### src/rtl/uart_frame_tx.sv
// ----------------------------------------------------------------------------
// uart_frame_tx
//   UART frame transmitter. On a start request it latches an N-byte word and
//   sends it MSB byte first, then TRAIL_BYTES copies of TRAIL_CHAR. The 8N1/8N2
//   serialiser, baud timing and the power-up quiet period are all built in, so
//   the block drives the board TXD pin directly.
//
//   Optional build macro:
//     UART_FRAME_HEX_ASCII_EN  each payload byte goes out as two upper-case
//                              ASCII hex characters, high nibble first. The
//                              trailer characters are unchanged. When the macro
//                              is not defined, payload bytes are sent raw.
//
// Ports
//   uartclk   in   1             sole clock, rising edge
//   rst_n     in   1             asynchronous active-low reset
//   gosen     in   1             start request, sampled every cycle
//   rddata    in   8*DATA_BYTES  payload, captured only on the accepting cycle
//   txd       out  1             UART serial output, idle high (registered)
//   busy      out  1             high from accept to frame end, and in startup
//   uartdone  out  1             one-cycle pulse when the last stop bit ends
// ----------------------------------------------------------------------------
module uart_frame_tx #(
    parameter int unsigned CLKS_PER_BIT = 868,
    parameter int unsigned DATA_BYTES   = 8,
    parameter int unsigned TRAIL_BYTES  = 2,
    parameter logic [7:0]  TRAIL_CHAR   = 8'h0A,
    parameter int unsigned STOP_BITS    = 1,
    parameter int unsigned STARTUP_CLKS = 200000
) (
    input  logic                    uartclk,
    input  logic                    rst_n,
    input  logic                    gosen,
    input  logic [8*DATA_BYTES-1:0] rddata,
    output logic                    txd,
    output logic                    busy,
    output logic                    uartdone
);

`ifdef UART_FRAME_HEX_ASCII_EN
    localparam int unsigned CHARS_PER_BYTE = 2;
`else
    localparam int unsigned CHARS_PER_BYTE = 1;
`endif
    // Payload bits consumed per payload character.
    localparam int unsigned CHAR_SHIFT = 8 / CHARS_PER_BYTE;
    localparam int unsigned NPAY       = DATA_BYTES * CHARS_PER_BYTE;
    localparam int unsigned NCH        = NPAY + TRAIL_BYTES;
    localparam int unsigned CW         = $clog2(NCH + 1);
    localparam int unsigned PW         = 8 * DATA_BYTES;
    localparam int unsigned TMAX       = (CLKS_PER_BIT > STARTUP_CLKS) ? CLKS_PER_BIT : STARTUP_CLKS;
    localparam int unsigned TW         = $clog2(TMAX + 1);

    localparam logic [TW-1:0] BIT_LAST  = TW'(CLKS_PER_BIT - 1);
    // A zero startup period still spends one cycle in STARTUP.
    localparam logic [TW-1:0] SU_LAST   = TW'((STARTUP_CLKS > 0) ? STARTUP_CLKS - 1 : 0);
    localparam logic [CW-1:0] CH_LAST   = CW'(NCH - 1);
    localparam logic [CW-1:0] CH_NPAY   = CW'(NPAY);
    localparam logic          STOP_LAST = (STOP_BITS == 2) ? 1'b1 : 1'b0;

    // Elaboration-time parameter guards.
    generate
        if (CLKS_PER_BIT < 2) begin : g_bad_cpb
            $error("uart_frame_tx: CLKS_PER_BIT must be >= 2");
        end
        if (STOP_BITS != 1 && STOP_BITS != 2) begin : g_bad_stop
            $error("uart_frame_tx: STOP_BITS must be 1 or 2");
        end
        if (DATA_BYTES < 1) begin : g_bad_bytes
            $error("uart_frame_tx: DATA_BYTES must be >= 1");
        end
    endgenerate

    typedef enum logic [2:0] {
        ST_STARTUP,
        ST_IDLE,
        ST_START,
        ST_DATA,
        ST_STOP,
        ST_DONE
    } state_t;

    state_t          state,    state_nx;
    logic [TW-1:0]   timer,    timer_nx;
    logic [2:0]      bit_idx,  bit_nx;
    logic            stop_idx, stop_nx;
    logic [CW-1:0]   char_idx, char_nx;
    logic [PW-1:0]   shreg,    shreg_nx;
    logic            txd_nx;
    logic            busy_nx;
    logic            done_nx;
    logic            bit_end;
    logic [7:0]      cur_char;

`ifdef UART_FRAME_HEX_ASCII_EN
    function automatic logic [7:0] hex_ascii(input logic [3:0] nib);
        return (nib < 4'd10) ? (8'h30 + {4'h0, nib}) : (8'h37 + {4'h0, nib});
    endfunction
`endif

    // Character currently on the wire. Payload characters are always taken
    // from the top of the shift register, which advances at each payload
    // character boundary; the trailer follows once the payload is used up.
    always_comb begin
        cur_char = TRAIL_CHAR;
        if (char_idx < CH_NPAY) begin
`ifdef UART_FRAME_HEX_ASCII_EN
            cur_char = hex_ascii(shreg[PW-1 -: 4]);
`else
            cur_char = shreg[PW-1 -: 8];
`endif
        end
    end

    always_ff @(posedge uartclk or negedge rst_n) begin
        if (!rst_n) begin
            state    <= ST_STARTUP;
            timer    <= '0;
            bit_idx  <= '0;
            stop_idx <= 1'b0;
            char_idx <= '0;
            shreg    <= '0;
            txd      <= 1'b1;
            busy     <= 1'b1;
            uartdone <= 1'b0;
        end else begin
            state    <= state_nx;
            timer    <= timer_nx;
            bit_idx  <= bit_nx;
            stop_idx <= stop_nx;
            char_idx <= char_nx;
            shreg    <= shreg_nx;
            txd      <= txd_nx;
            busy     <= busy_nx;
            uartdone <= done_nx;
        end
    end

    // txd is registered, so every transition computes the line level of the
    // bit period that begins at this edge, not the one that is ending.
    always_comb begin
        state_nx = state;
        timer_nx = timer;
        bit_nx   = bit_idx;
        stop_nx  = stop_idx;
        char_nx  = char_idx;
        shreg_nx = shreg;
        txd_nx   = txd;
        busy_nx  = busy;
        done_nx  = 1'b0;
        bit_end  = (timer == BIT_LAST);

        case (state)
            ST_STARTUP: begin
                txd_nx  = 1'b1;
                busy_nx = 1'b1;
                if (timer == SU_LAST) begin
                    state_nx = ST_IDLE;
                    timer_nx = '0;
                    busy_nx  = 1'b0;
                end else begin
                    timer_nx = timer + 1'b1;
                end
            end

            ST_IDLE: begin
                txd_nx  = 1'b1;
                busy_nx = 1'b0;
                if (gosen) begin
                    state_nx = ST_START;
                    timer_nx = '0;
                    bit_nx   = '0;
                    stop_nx  = 1'b0;
                    char_nx  = '0;
                    shreg_nx = rddata;
                    txd_nx   = 1'b0;
                    busy_nx  = 1'b1;
                end
            end

            ST_START: begin
                if (bit_end) begin
                    state_nx = ST_DATA;
                    timer_nx = '0;
                    bit_nx   = '0;
                    txd_nx   = cur_char[0];
                end else begin
                    timer_nx = timer + 1'b1;
                end
            end

            ST_DATA: begin
                if (bit_end) begin
                    timer_nx = '0;
                    if (bit_idx == 3'd7) begin
                        state_nx = ST_STOP;
                        stop_nx  = 1'b0;
                        txd_nx   = 1'b1;
                    end else begin
                        bit_nx = bit_idx + 3'd1;
                        txd_nx = cur_char[bit_idx + 3'd1];
                    end
                end else begin
                    timer_nx = timer + 1'b1;
                end
            end

            ST_STOP: begin
                if (bit_end) begin
                    timer_nx = '0;
                    if (stop_idx != STOP_LAST) begin
                        stop_nx = 1'b1;
                    end else begin
                        if (char_idx < CH_NPAY) begin
                            shreg_nx = shreg << CHAR_SHIFT;
                        end
                        if (char_idx == CH_LAST) begin
                            state_nx = ST_DONE;
                            busy_nx  = 1'b0;
                            done_nx  = 1'b1;
                            txd_nx   = 1'b1;
                        end else begin
                            state_nx = ST_START;
                            char_nx  = char_idx + 1'b1;
                            txd_nx   = 1'b0;
                        end
                    end
                end else begin
                    timer_nx = timer + 1'b1;
                end
            end

            ST_DONE: begin
                state_nx = ST_IDLE;
                txd_nx   = 1'b1;
                busy_nx  = 1'b0;
            end

            default: begin
                state_nx = ST_STARTUP;
                timer_nx = '0;
                txd_nx   = 1'b1;
                busy_nx  = 1'b1;
            end
        endcase
    end

endmodule

### config.mk
export PLATFORM = asap7
export DESIGN_NAME = uart_frame_tx
export DESIGN_NICKNAME = d
export VERILOG_FILES = /design/src/rtl/uart_frame_tx.sv
export SDC_FILE = /design/constraint.sdc
export NUM_CORES = 1
export LEC_CHECK = 0
export ABC_AREA = 1
export ABC_CLOCK_PERIOD_IN_PS = 490
export BUFFER_PORTS_ARGS = -buffer_cell BUFx2_ASAP7_75t_R
export CORE_MARGIN = 1
export CORE_UTILIZATION = 50
export CORNER = BC
export CTS_CLUSTER_SIZE = 16
export DETAILED_ROUTE_END_ITERATION = 7
export PLACE_DENSITY_LB_ADDON = 0.15
export SLEW_MARGIN = 40
export SYNTH_ARGS = -nofsm -noshare
export SYNTH_HDL_FRONTEND = slang
export SYNTH_SLANG_ARGS = --single-unit
### constraint.sdc
# times in ps, capacitances in fF
create_clock -name uartclk -period 490 [get_ports uartclk]
set_clock_uncertainty 10 [all_clocks]
set_input_delay 24.5 -clock uartclk [delete_from_list [all_inputs] [get_ports uartclk]]
set_output_delay 24.5 -clock uartclk [all_outputs]
set_load 1 [all_outputs]
# Word level (Yosys, flattened, before mapping)
# Index checks and enable logic that the tools add are counted.
# op_classes
bitwise_logic	2
n_lt_le_gt_ge	2
mux	54
n_addsub	3
n_reduce_logical	14
n_eq_ne	20
# ops
operator	n
$mux 64	4
$pmux 64 s2	1
$pmux 18 s4	1
$mux 18	3
$mux 3	12
$ne 2x2->1 const B	11
$mux 1	21
$reduce_and 5->1	4
$add 18x1->18 const B	1
$eq 18x10->1 const B	1
$eq 18x18->1 const B	1
$pmux 3 s6	1
$mux 4	4
$eq 3x3->1 const B	3
$pmux 3 s3	1
$mux 8	1
$pmux 4 s2	1
$reduce_and 4->1	2
$reduce_and 7->1	1
$eq 3x2->1 const B	2
$reduce_bool 3->1	2
$pmux 1 s5	1
$add 4x1->4 const B	1
$eq 4x4->1 const B	1
13 further kinds	14
# totals
reg_bits	96
out_inout_bits	3
wordCells	104

# Logic depth before layout (Yosys ltp)
# Gate-level depths: netlist of the first run.
# logic_depth
word_depth	7
ltp_mapped	11
mapped_depth_nobuf	10

# Worst setup path after synthesis of the first run
# OpenSTA, ideal clock, no wires.
# synth_path
kind	reg-to-reg
start	reg timer[2]
end	reg timer[10]
arrival_ps	205.7
synth_period_minus_slack_ps	231.5
slack_ps	258.5
stages_incl_launch_ff	10
t_required_ps	464.2
n_path_buf	1
setup_ps	15.8
cell_sequence	DFFASRHQNx1 > NOR2x1 > NAND2x1 > NOR2x1 > NAND2x1 > OAI21x1 > NAND2x2 > INVx3 > BUFx6f > OAI22x1
# synth_via
elab_chain_len	3
word_cells_on_any_way	6
# synth_lines
element	line	rtl
from (decl)	84	logic [TW-1:0] timer, timer_nx;
from (signal assigned)	128	timer <= timer_nx;
$add 18x1->18 (tied with other cells)	--	
$mux 18 (on tied branches)	--	
$pmux 18 s4 *	153	case (state)
# Every way passes the cells marked *; elsewhere a longest branch is shown, timed or not.
# A chain may end at the register's enable or synchronous reset.

# Worst setup path in the final report of the first run
# layout_path
start	reg state[1]
end	reg shreg[36]
# layout_via
elab_chain_len	3
word_cells_on_any_way	9
# layout_lines
element	line	rtl
from (decl)	83	state_t state, state_nx;
from (signal assigned)	127	state <= state_nx;
$eq 3x3->1 or $eq 3x1->1 (tied branches)	153	
$ne 2x2->1 (no line) or $reduce_bool 2->1 (tied branches)	--	
$reduce_and 5->1 (no line)	--	
to (signal assigned)	132	shreg <= shreg_nx;
to (decl)	88	logic [PW-1:0] shreg, shreg_nx;
# Several ways; a longest one is shown, not always the timed one.

==> results of run 1 <==
## repair_timing
item	CTS	global route
setup buffers	0	0
hold buffers	132	3
hold endpoints to repair	105	3
endpoints found under the setup margin	0	0
## metrics by stage
stage	hold WS [ps]	cell area, µm²
6_report	1.85	113
5_1_grt	0.298	113
4_1_cts	0.122	112
3_5_place_dp	28.1	101
3_3_place_gp	27.9	101
2_1_floorplan	-11.3	96.9
## critical path, delay by kind of cell, from the launching register on
kind / cells / cell delay [ps]
AND/OR/NAND/NOR: 3 / 74
buffers and inverters: 4 / 79
flip-flops: 1 / 70
AO/OA/AOI/OAI: 2 / 31
## sequential cells by signal, summed over array words and instances, names as in the netlist
register and flops:
bit_idx 3, state 3, uartdone 1, char_idx 4, busy 1, txd 1
timer 18, shreg 64
## layer usage
metal / GRT usage (%) / part of all wire (%) / vias to the layer above
M5: 2.68 / 3.3 / 0
M4: 1.96 / 5.8 / 56
M2: 19.7 / 36 / 3716
M1: - / - / 2630
M7: 0 / 0 / -
M3: 20.3 / 54 / 252
M6: 0 / 0 / 0
## logic make-up (layout without fill, tap and decap cells)
group                     after synthesis  after routing  share of synthesized area (%)
DFF                                    95             95                           38.8
other                                   1             95                         0.0472
and+or+nand+nor                       199            199                           21.1
buffers and inverters                 142            327                           10.2
xor gates and xnor gates               17             17                           2.94
AOI/OAI and AO/OA                     225            225                           26.9
## synth_stat cells
cell / count / area share, %
AOI21x1: 118 / 15
DFFASRHQNx1: 95 / 39
INVx1: 93 / 4.4
NOR2x1: 93 / 8.8
AO21x1: 61 / 5.8
NAND2x1: 50 / 4.7
OAI21x1: 26 / 3.3
BUFx2: 24 / 1.9
AND3x1: 13 / 1.2
OAI22x1: 13 / 2.0
XOR2x2: 13 / 2.2
NAND3x1: 11 / 1.9
NAND2x2: 8 / 1.3
BUFx12f: 7 / 2.0
AND2x2: 6 / 0.57
BUFx6f: 5 / 0.79
INVx3: 5 / 0.39
NOR2x2: 5 / 0.79
BUFx3: 4 / 0.38
NOR3x1: 4 / 0.69
XNOR2x2: 4 / 0.69
OA21x2: 3 / 0.33
AND4x1: 2 / 0.22
AOI211x1: 2 / 0.38
BUFx4f: 2 / 0.25
INVx2: 2 / 0.13
OR4x1: 2 / 0.22
AND2x4: 1 / 0.16
AND3x2: 1 / 0.11
AO22x1: 1 / 0.14
NAND3x2: 1 / 0.31
OA211x2: 1 / 0.13
OR2x2: 1 / 0.094
OR3x1: 1 / 0.094
TIEHIx1: 1 / 0.047
## report_power, final
| group | internal, mW | switching (mW) |
|---|---|---|
| logic | 0.0265 | 0.0232 |
| clock network | 0.0747 | 0.104 |
| registers | 0.176 | 0 |
| total | 0.277 | 0.127 |
## how the worst min path moves through the flow
stage | startpoint | endpoint | slack (ps) | cells after the start
finish | rst_n | uartdone | 2 | 2
global route | rddata[55] | shreg[55] | 0.3 | 5
CTS | rddata[21] | shreg[21] | 0.1 | 5
detailed placement | shreg[0] | shreg[0] | 28 | 1
global placement | shreg[4] | shreg[4] | 28 | 1
floorplan | rst_n | busy | -11 | 0
## cell type report
cell class                 instances  area share [%]
tap                              100            2.58
sequential                        95            31.9
tie                               95            3.68
clock inverter                     4           0.297
multi-input combinational        441            41.9
clock buffer                      12            1.24
inverter                         100            4.02
timing repair buffer             211            14.5
==> flow_summary_export.csv, run 1 <==
group,metric,value,unit
outcome,outcome,"complete, no violations",
detailed_routing,wl_m3,959,µm
detailed_routing,route.detailed.drc,0,
cts,worst_skew_pair.late_latency,49,ps
final_layout,mostFrequentLayoutCells,"205 x BUFx2, 118 x AOI21x1, 95 x DFFASRHQNx1, 95 x TIEHIx1, 93 x INVx1",
placement,placed_cells_incl_taps,904,
critical_path,startpoint,"state[1]",
synthesis,synth.yosys.seq_area_share,38.8,%
critical_path,endpoint,"shreg[36]",
final_layout,flow.area_growth_from_synthesis,21.9,%
final_layout,ff_latch_area,36.0,µm²
floorplanning,io_pins,70,
critical_path,critPathCaptureType,"flop",
synthesis,cell_area_after_synthesis,92.8,µm²
sta,finalCriticalPeriod,313,ps
final_layout,n_antenna_cell,0,
cts,clock-sinks,95,
critical_path,crit_path_cell_trace,"INVx3 -> NOR2x1 -> AND3x1 -> INVx3 -> OAI21x1 -> AND2x4 -> BUFx16f -> BUFx16f -> AOI21x1",
placement,dp_hpwl,1160,µm
detailed_routing,detailedRoute.firstIterationViolations,187,
floorplanning,placeable_core_region,183,µm²
sta,finalHoldViolations,0,
synthesis,synth.avg_cell_area,0.137,µm²
critical_path,regToRegEndpoint,"shreg[36]",
detailed_routing,wl_m2,643,µm
pwr,power.static_leakage,62.2,nW
floorplanning,die-width,15.6,µm
placement,placement.io_buffers,69,
critical_path,worstPathRequired,515,ps
pwr,power,0.404,mW
global_routing,grt_pass1_wl,2980,µm
placement,detailedPlace.worstSlack,173,ps
critical_path,crit_fanout,32,
critical_path,r2r_cells,9,
synthesis,synth.lib_cells_used.distinct,35,
final_layout,nNetsFinal,1020,
global_routing,grt_util_all_layers,9.21,%
floorplanning,die-height,15.6,µm
synthesis,yosysWarnings,1,
synthesis,netlist_instances,679,
critical_path,slowest_delay,70,ps
sta,finalSetupTns,0,ps
cts,clk_buf_depth,2,
final_layout,layout.cells.most_common,"BUFx2",
critical_path,critPathLaunchType,"flop",
pwr,pwr_density_cell,3570,nW/µm²
detailed_routing,routedWlPerCell,1.67,µm
detailed_routing,totalWireLength,1770,µm
floorplanning,floorplan.die_area,244,µm²
global_routing,first_global_vias,6586,
detailed_routing,m4_length,103,µm
floorplanning,initial_utilization,50.7,%
synthesis,ys_seq_elements,95,
worst_hold_path,hold_path.class,"in2async",
placement,globalplace.congestion,0.551,
critical_path,worstPathArrival,339,ps
run,max_cap_viol_count,0,
global_routing,largest_net_degree_at_the_start_of_global_routing,118,
pwr,irDropWorstVdd,1.59,mV
sta,max_slew_margin,49.6,%
cts,clkSlewWorstSetupHoldPaths,20,ps
floorplanning,rows,50,
final_layout,filler_cells_inserted,976,
final_layout,multi_input_comb_area,47.3,µm²
detailed_routing,drt-pass1-iter-count,4,
final_layout,share_of_post_route_cells_with_drive_strength_above_1,29.1,%
sta,timing.final.setup_violations,0,
detailed_routing,antenna_left,0,
sta,clock.fmax,3190,MHz
critical_path,setup_slack_reg_to_reg,177,ps
critical_path,worstReg2RegStart,"state[1]",
sta,drv_slew,0,
global_routing,grt.overflow.total,0,
sta,setup_repair_after_global_routing_missed_its_margin,"false",
critical_path,cpMaxStageDelayCell,"DFFASRHQNx1",
detailed_routing,detailroute.via_count,6654,
cts,ctsResizeCount,0,
sta,tightestPinTransition,161,ps
cts,cts.htree.levels,3,
cts,cts_root_buf,"BUFx4",
final_layout,final_core_util,61.8,%
critical_path,criticalPathCategory,"reg2reg",
sta,worst_setup_margin,177,ps
final_layout,final-instance-count-excl-fill,1058,
cts,numCtsBuffers,9,
detailed_routing,routed_via_density,6.29,
cts,tritoncts,"built",
sta,post-route-period-util,64.0,%
Note: power is estimated with default switching activity, not from simulation.
==> run 2: changes to the inputs <==
Settings changed: ABC_AREA 1 to 0, ABC_CLOCK_PERIOD_IN_PS 490 to 290.
Clock period 490 ps to 290 ps, I/O delays scaled along.
==> run 2 against run 1 <==
Critical endpoint is now shreg[61]. Sequential cell count did not move. Wire length up 5.4%. Combinational power increased to 25 times the previous value. Highest routed layer unchanged. First-iteration DRC count rose by 100%. Largest power group is now combinational cells. Area after synthesis down 7.4%.
==> flow_summary_export.csv, run 2 <==
group,metric,value,unit
sta,setup_repair_after_global_routing_missed_its_margin,"false",
final_layout,largestRegisters,"shreg (64), timer (18), char_idx (4)",
floorplanning,rows,48,
synthesis,synth.yosys.seq_area_share,41.9,%
worst_hold_path,hold_path.class,"in2async",
final_layout,n_antenna_cell,0,
cts,numCtsBuffers,9,
cts,clkSlewWorstSetupHoldPaths,22,ps
critical_path,worstPathRequired,317,ps
floorplanning,initial_utilization,50.7,%
critical_path,crit_path_cell_trace,"INVx1 -> OR4x1 -> OR4x2 -> AOI21x1 -> BUFx6f -> OA21x2",
detailed_routing,totalWireLength,1860,µm
final_layout,filler_cells_inserted,917,
placement,detailedPlace.worstSlack,41.5,ps
sta,holdWs,0.667,ps
floorplanning,placeable_core_region,169,µm²
cts,cts_setup_buffers,0,
synthesis,synth.top_cells.by_area,"DFFASRHQNx1 42%, AO221x1 9.7%, OA21x2 7.5%",
synthesis,synth_largest_type_area_fraction,41.9,%
detailed_routing,drt-pass1-iter-count,4,
final_layout,mostFrequentLayoutCells,"162 x BUFx2, 95 x DFFASRHQNx1, 95 x TIEHIx1, 87 x INVx1",
placement,globalplace.congestion,0.582,
floorplanning,die-height,15.1,µm
cts,clk_buf_depth,2,
pwr,power.static_leakage,52.5,nW
floorplanning,die-width,15.1,µm
cts,clock-sinks,95,
critical_path,crit_fanout,56,
synthesis,ys_flop_type,"DFFASRHQNx1",
synthesis,netlist_instances,625,
global_routing,grt.overflow.total,0,
cts,cts_root_buf,"BUFx4",
pwr,pwr_density_cell,22900,nW/µm²
sta,timing.final.setup_violations,0,
placement,placement.io_buffers,69,
synthesis,synth.avg_cell_area,0.137,µm²
detailed_routing,antenna_left,0,
detailed_routing,route.detailed.drc,0,
sta,drv_slew,0,
cts,cts-hold-fix-buffers,91,
pwr,irDropWorstVdd,5.88,mV
sta,post-route-period-util,94.5,%
final_layout,regMostFlops,"shreg",
cts,worst_skew_pair.late_latency,50,ps
floorplanning,io_pins,70,
critical_path,criticalPathCategory,"reg2reg",
critical_path,cpMaxStageDelayCell,"DFFASRHQNx1",
synthesis,postSynth.asyncResetShare,100,%
critical_path,critPathLaunchType,"flop",
placement,placed_area,95.1,µm²
final_layout,share_of_post_route_cells_with_drive_strength_above_1,41.9,%
critical_path,slowest_delay,55,ps
run,max_cap_viol_count,0,
critical_path,worstPathArrival,301,ps
sta,max_slew_margin,63.3,%
final_layout,final_cell_area,104,µm²
global_routing,first_global_vias,6202,
detailed_routing,routedWlPerCell,1.95,µm
sta,finalSetupTns,0,ps
sta,clock.fmax,3650,MHz
global_routing,grt_pass1_wl,3010,µm
sta,finalCriticalPeriod,274,ps
detailed_routing,routed_via_density,7.26,
final_layout,layout.cells.most_common,"BUFx2",
final_layout,flow.area_growth_from_synthesis,20.6,%
final_layout,largest_register_ff_count,64,
cts,cts.htree.levels,3,
critical_path,critPathCaptureType,"flop",
sta,worst_setup_margin,16.1,ps
final_layout,nNetsFinal,919,
pwr,power,2.37,mW
synthesis,yosys.area.top_type,"DFFASRHQNx1",
outcome,outcome,"complete, no violations",
synthesis,synth.lib_cells_used.distinct,40,
synthesis,yosysWarnings,1,
synthesis,most_common_cell_in_the_netlist,"DFFASRHQNx1",
detailed_routing,detailroute.via_count,6920,
synthesis,synth.top_cells.by_count,"95 x DFFASRHQNx1, 87 x INVx1, 64 x OR2x2, 64 x OR3x1, 63 x OA21x2",
placement,dp_hpwl,1180,µm
floorplanning,floorplan.die_area,228,µm²
cts,ctsResizeCount,0,
sta,finalHoldViolations,0,
detailed_routing,detailedRoute.firstIterationViolations,378,
global_routing,largest_net_degree_at_the_start_of_global_routing,61,
synthesis,ys_seq_elements,95,
cts,tritoncts,"built",
sta,tightestPinTransition,117,ps
global_routing,grt_util_all_layers,10.0,%
synthesis,cell_area_after_synthesis,85.9,µm²
-- run 2: changes by cell type after synthesis, moves of 20 or more --
cell / before / now
AOI21x1: 118 / 3
OR3x1: 1 / 64
AO21x1: 61 / 9
BUFx2: 24 / 44
NAND2x1: 50 / 10
OA21x2: 3 / 63
NOR2x1: 93 / 8
OR2x2: 1 / 64
AO221x1: 0 / 57
-- run 2: per-stage QoR --
stage / cells / utilization (%)
6_report: 953 / 61.2
5_1_grt: 953 / 61.2
4_1_cts: 952 / 61.2
3_5_place_dp: 845 / 56.2
3_3_place_gp: 845 / 56.2
2_1_floorplan: 719 / -
-- run 2: cells by family after synthesis --
kind of cell    count (synthesis)  synth area share [%]
simple gates                  204                  21.8
compound gates                179                  25.8
flops                          95                  41.9
xor+xnor                        6                  1.12
buf+inv                       140                  9.35
other cells                     1                0.0509
-- run 2: critical path, delay by kind of cell (launching register included) --
| kind | cells | cell delay [ps] |
|---|---|---|
| AO/OA/AOI/OAI | 2 | 45 |
| buffers and inverters | 2 | 43 |
| flip-flops | 1 | 55 |
| AND/OR/NAND/NOR | 2 | 75 |
-- run 2: area by class of cell --
cell class	instances	area, µm²	area share [%]
timing repair buffer	175	13.2	12.7
multi-input combinational	389	41.8	40.4
sequential	95	36.0	34.7
clock inverter	3	0.292	0.281
inverter	87	3.81	3.67
clock buffer	13	1.57	1.52
tap	96	2.80	2.70
tie	95	4.16	4.01
-- run 2: worst paths after layout --
check | end | slack [ps] | cells past startpoint | start
min in group uartclk | shreg[5] | 2 | 5 | rddata[5]
max in group asynchronous | timer[14] | 214 | 5 | rst_n
worst max-delay path | shreg[61] | 16 | 6 | timer[7]
worst min register to register | busy | 31 | 1 | busy
worst min-delay path | busy | 0.7 | 5 | rst_n
worst max register to register | shreg[61] | 16 | 6 | timer[7]
-- run 2: metal layers --
metal,global-route usage (%),wire (µm),part of all wire [%],up-vias
M2,23.4,684,37,3799
M1,-,-,-,2559
M4,2.04,181,9.7,69
M7,0,0,0,-
M3,20.3,935,50,493
M5,3.10,59,3.2,0
M6,0,0,0,0
-- run 2: power by group --
part           switching (mW)  internal, mW  total [mW]
sequential             0.0878         0.735       0.823
clock                   0.173         0.141       0.314
combinational           0.621         0.615        1.24
==> run 3: changes to the inputs <==
Settings changed: CORE_MARGIN 1 to unset, CORE_UTILIZATION 50 to 60, TNS_END_PERCENT set to 50.
==> run 3 against run 2 <==
Combinational power hardly changed. Die area is 15% lower. Critical path type unchanged. Sequential power hardly changed. Utilization is 11 points higher. Clock power is 9.2% lower. Design area is 0.72% lower. Largest cell class unchanged. Cell count is 1.4% lower.
==> flow_summary_export.csv, run 3 (same netlist as run 2, synthesis figures left out) <==
group,metric,value,unit
outcome,outcome,"complete, no violations",
final_layout,nNetsFinal,915,
final_layout,mostFrequentLayoutCells,"159 x BUFx2, 95 x DFFASRHQNx1, 95 x TIEHIx1, 87 x INVx1",
cts,clkSlewWorstSetupHoldPaths,19,ps
worst_hold_path,hold_path.class,"in2reg",
sta,post-route-period-util,96.0,%
floorplanning,rows,44,
detailed_routing,totalWireLength,1830,µm
critical_path,slowest_delay,59,ps
placement,dp_hpwl,1130,µm
floorplanning,io_pins,70,
sta,clock.fmax,3590,MHz
run,max_cap_viol_count,0,
cts,clk_buf_depth,2,
global_routing,first_global_vias,6365,
critical_path,worstPathArrival,313,ps
placement,detailedPlace.worstSlack,28.2,ps
cts,ctsResizeCount,0,
final_layout,final_core_util,72.6,%
sta,timing.final.setup_violations,0,
pwr,pwr_density_cell,22900,nW/µm²
sta,drv_slew,0,
detailed_routing,routed_via_density,7.27,
floorplanning,placeable_core_region,142,µm²
global_routing,grt_pass1_wl,2970,µm
floorplanning,floorplan.die_area,195,µm²
detailed_routing,detailedRoute.firstIterationViolations,275,
sta,finalSetupTns,0,ps
detailed_routing,drt-pass1-iter-count,4,
critical_path,worstPathRequired,325,ps
cts,clock-sinks,95,
floorplanning,die-width,14.0,µm
final_layout,n_antenna_cell,0,
critical_path,crit_fanout,61,
final_layout,flow.area_growth_from_synthesis,19.8,%
sta,finalHoldViolations,0,
detailed_routing,antenna_left,0,
critical_path,crit_path_cell_trace,"NAND2x1 -> OR4x1 -> OR4x2 -> BUFx3 -> AO21x2 -> AO22x1 -> BUFx2",
sta,max_slew_margin,60.6,%
critical_path,cpMaxStageDelayCell,"DFFASRHQNx1",
pwr,irDropWorstVdd,5.47,mV
detailed_routing,detailroute.via_count,6832,
global_routing,grt_util_all_layers,11.6,%
sta,worst_setup_margin,11.7,ps
final_layout,layout.cells.most_common,"BUFx2",
cts,tritoncts,"built",
sta,tightestPinTransition,126,ps
sta,setup_repair_after_global_routing_missed_its_margin,"false",
floorplanning,die-height,14.0,µm
cts,cts_root_buf,"BUFx4",
final_layout,share_of_post_route_cells_with_drive_strength_above_1,41.5,%
placement,placement.io_buffers,69,
cts,worst_skew_pair.late_latency,49,ps
critical_path,criticalPathCategory,"reg2reg",
detailed_routing,route.detailed.drc,0,
detailed_routing,routedWlPerCell,1.94,µm
sta,finalCriticalPeriod,278,ps
global_routing,grt.overflow.total,0,
critical_path,critPathCaptureType,"flop",
global_routing,largest_net_degree_at_the_start_of_global_routing,63,
critical_path,critPathLaunchType,"flop",
final_layout,largest_register_ff_count,64,
cts,cts.htree.levels,3,
sta,holdWs,3.98,ps
placement,globalplace.congestion,0.583,
cts,numCtsBuffers,9,
floorplanning,initial_utilization,60.6,%
final_layout,regMostFlops,"shreg",
final_layout,largestRegisters,"shreg (64), timer (18), char_idx (4)",
pwr,power.static_leakage,52.1,nW
-- run 3: cell types whose count changed in the layout (fill, tap and decap cells not counted) --
cell   delta
BUFx2     -3
BUFx3     +2
BUFx8     -1
INVx4     -1
INVx5     -2
-- run 3: layer usage --
metal  wire (µm)  GRT usage (%)
M7             0              0
M6             0              0
M5            59           3.41
M4           196           2.37
M3           945           24.6
M2           624           25.9
-- run 3: final cells by class --
| type | instances | area, µm² |
|---|---|---|
| multi-input combinational | 389 | 41.8 |
| fill | 720 | 38.8 |
| sequential | 95 | 36.0 |
| timing repair buffer | 171 | 12.9 |
| tie | 95 | 4.16 |
| inverter | 87 | 3.81 |
| tap | 88 | 2.57 |
| clock buffer | 15 | 1.62 |
-- run 3: final timing paths --
check                      cells past startpoint  endpoint      start  slack [ps]
setup / recovery                               7  shreg[0]  timer[13]          12
hold / removal                                 5  shreg[4]  rddata[4]           4
setup reg to reg                               7  shreg[0]  timer[13]          12
hold reg to reg                                1      busy       busy          30
max in group asynchronous                      6       txd      rst_n         191
min in group asynchronous                      6      busy      rst_n          11
-- run 3: timing repair --
item                                   in CTS  in global routing
setup endpoints to repair                   0                  8
hold buffers                               86                  0
setup buffers                               0                  3
endpoints found under the hold margin      98                  0
-- run 3: power by group --
group	total (mW)	switching (mW)	internal, mW
Combinational	1.25	0.628	0.621
Sequential	0.822	0.0862	0.736
Clock	0.285	0.155	0.130
Total	2.36	0.868	1.49
-- run 3: stage by stage --
| step | instance area [µm²] | cells | total power, mW |
|---|---|---|---|
| 2_1_floorplan | 90.0 | 719 | 1.92 |
| 3_3_place_gp | 94.8 | 836 | 1.99 |
| 3_5_place_dp | 94.8 | 836 | 2.01 |
| 4_1_cts | 103 | 937 | 2.33 |
| 5_1_grt | 103 | 940 | 2.43 |
| 6_report | 103 | 940 | 2.36 |
-- run 3: worst max-delay path, delay by kind of cell (launching register included) --
family | cells | cell delay [ps]
and+or+nand+nor | 3 | 78
DFF | 1 | 59
buffers and inverters | 2 | 52
AOI/OAI and AO/OA | 2 | 62
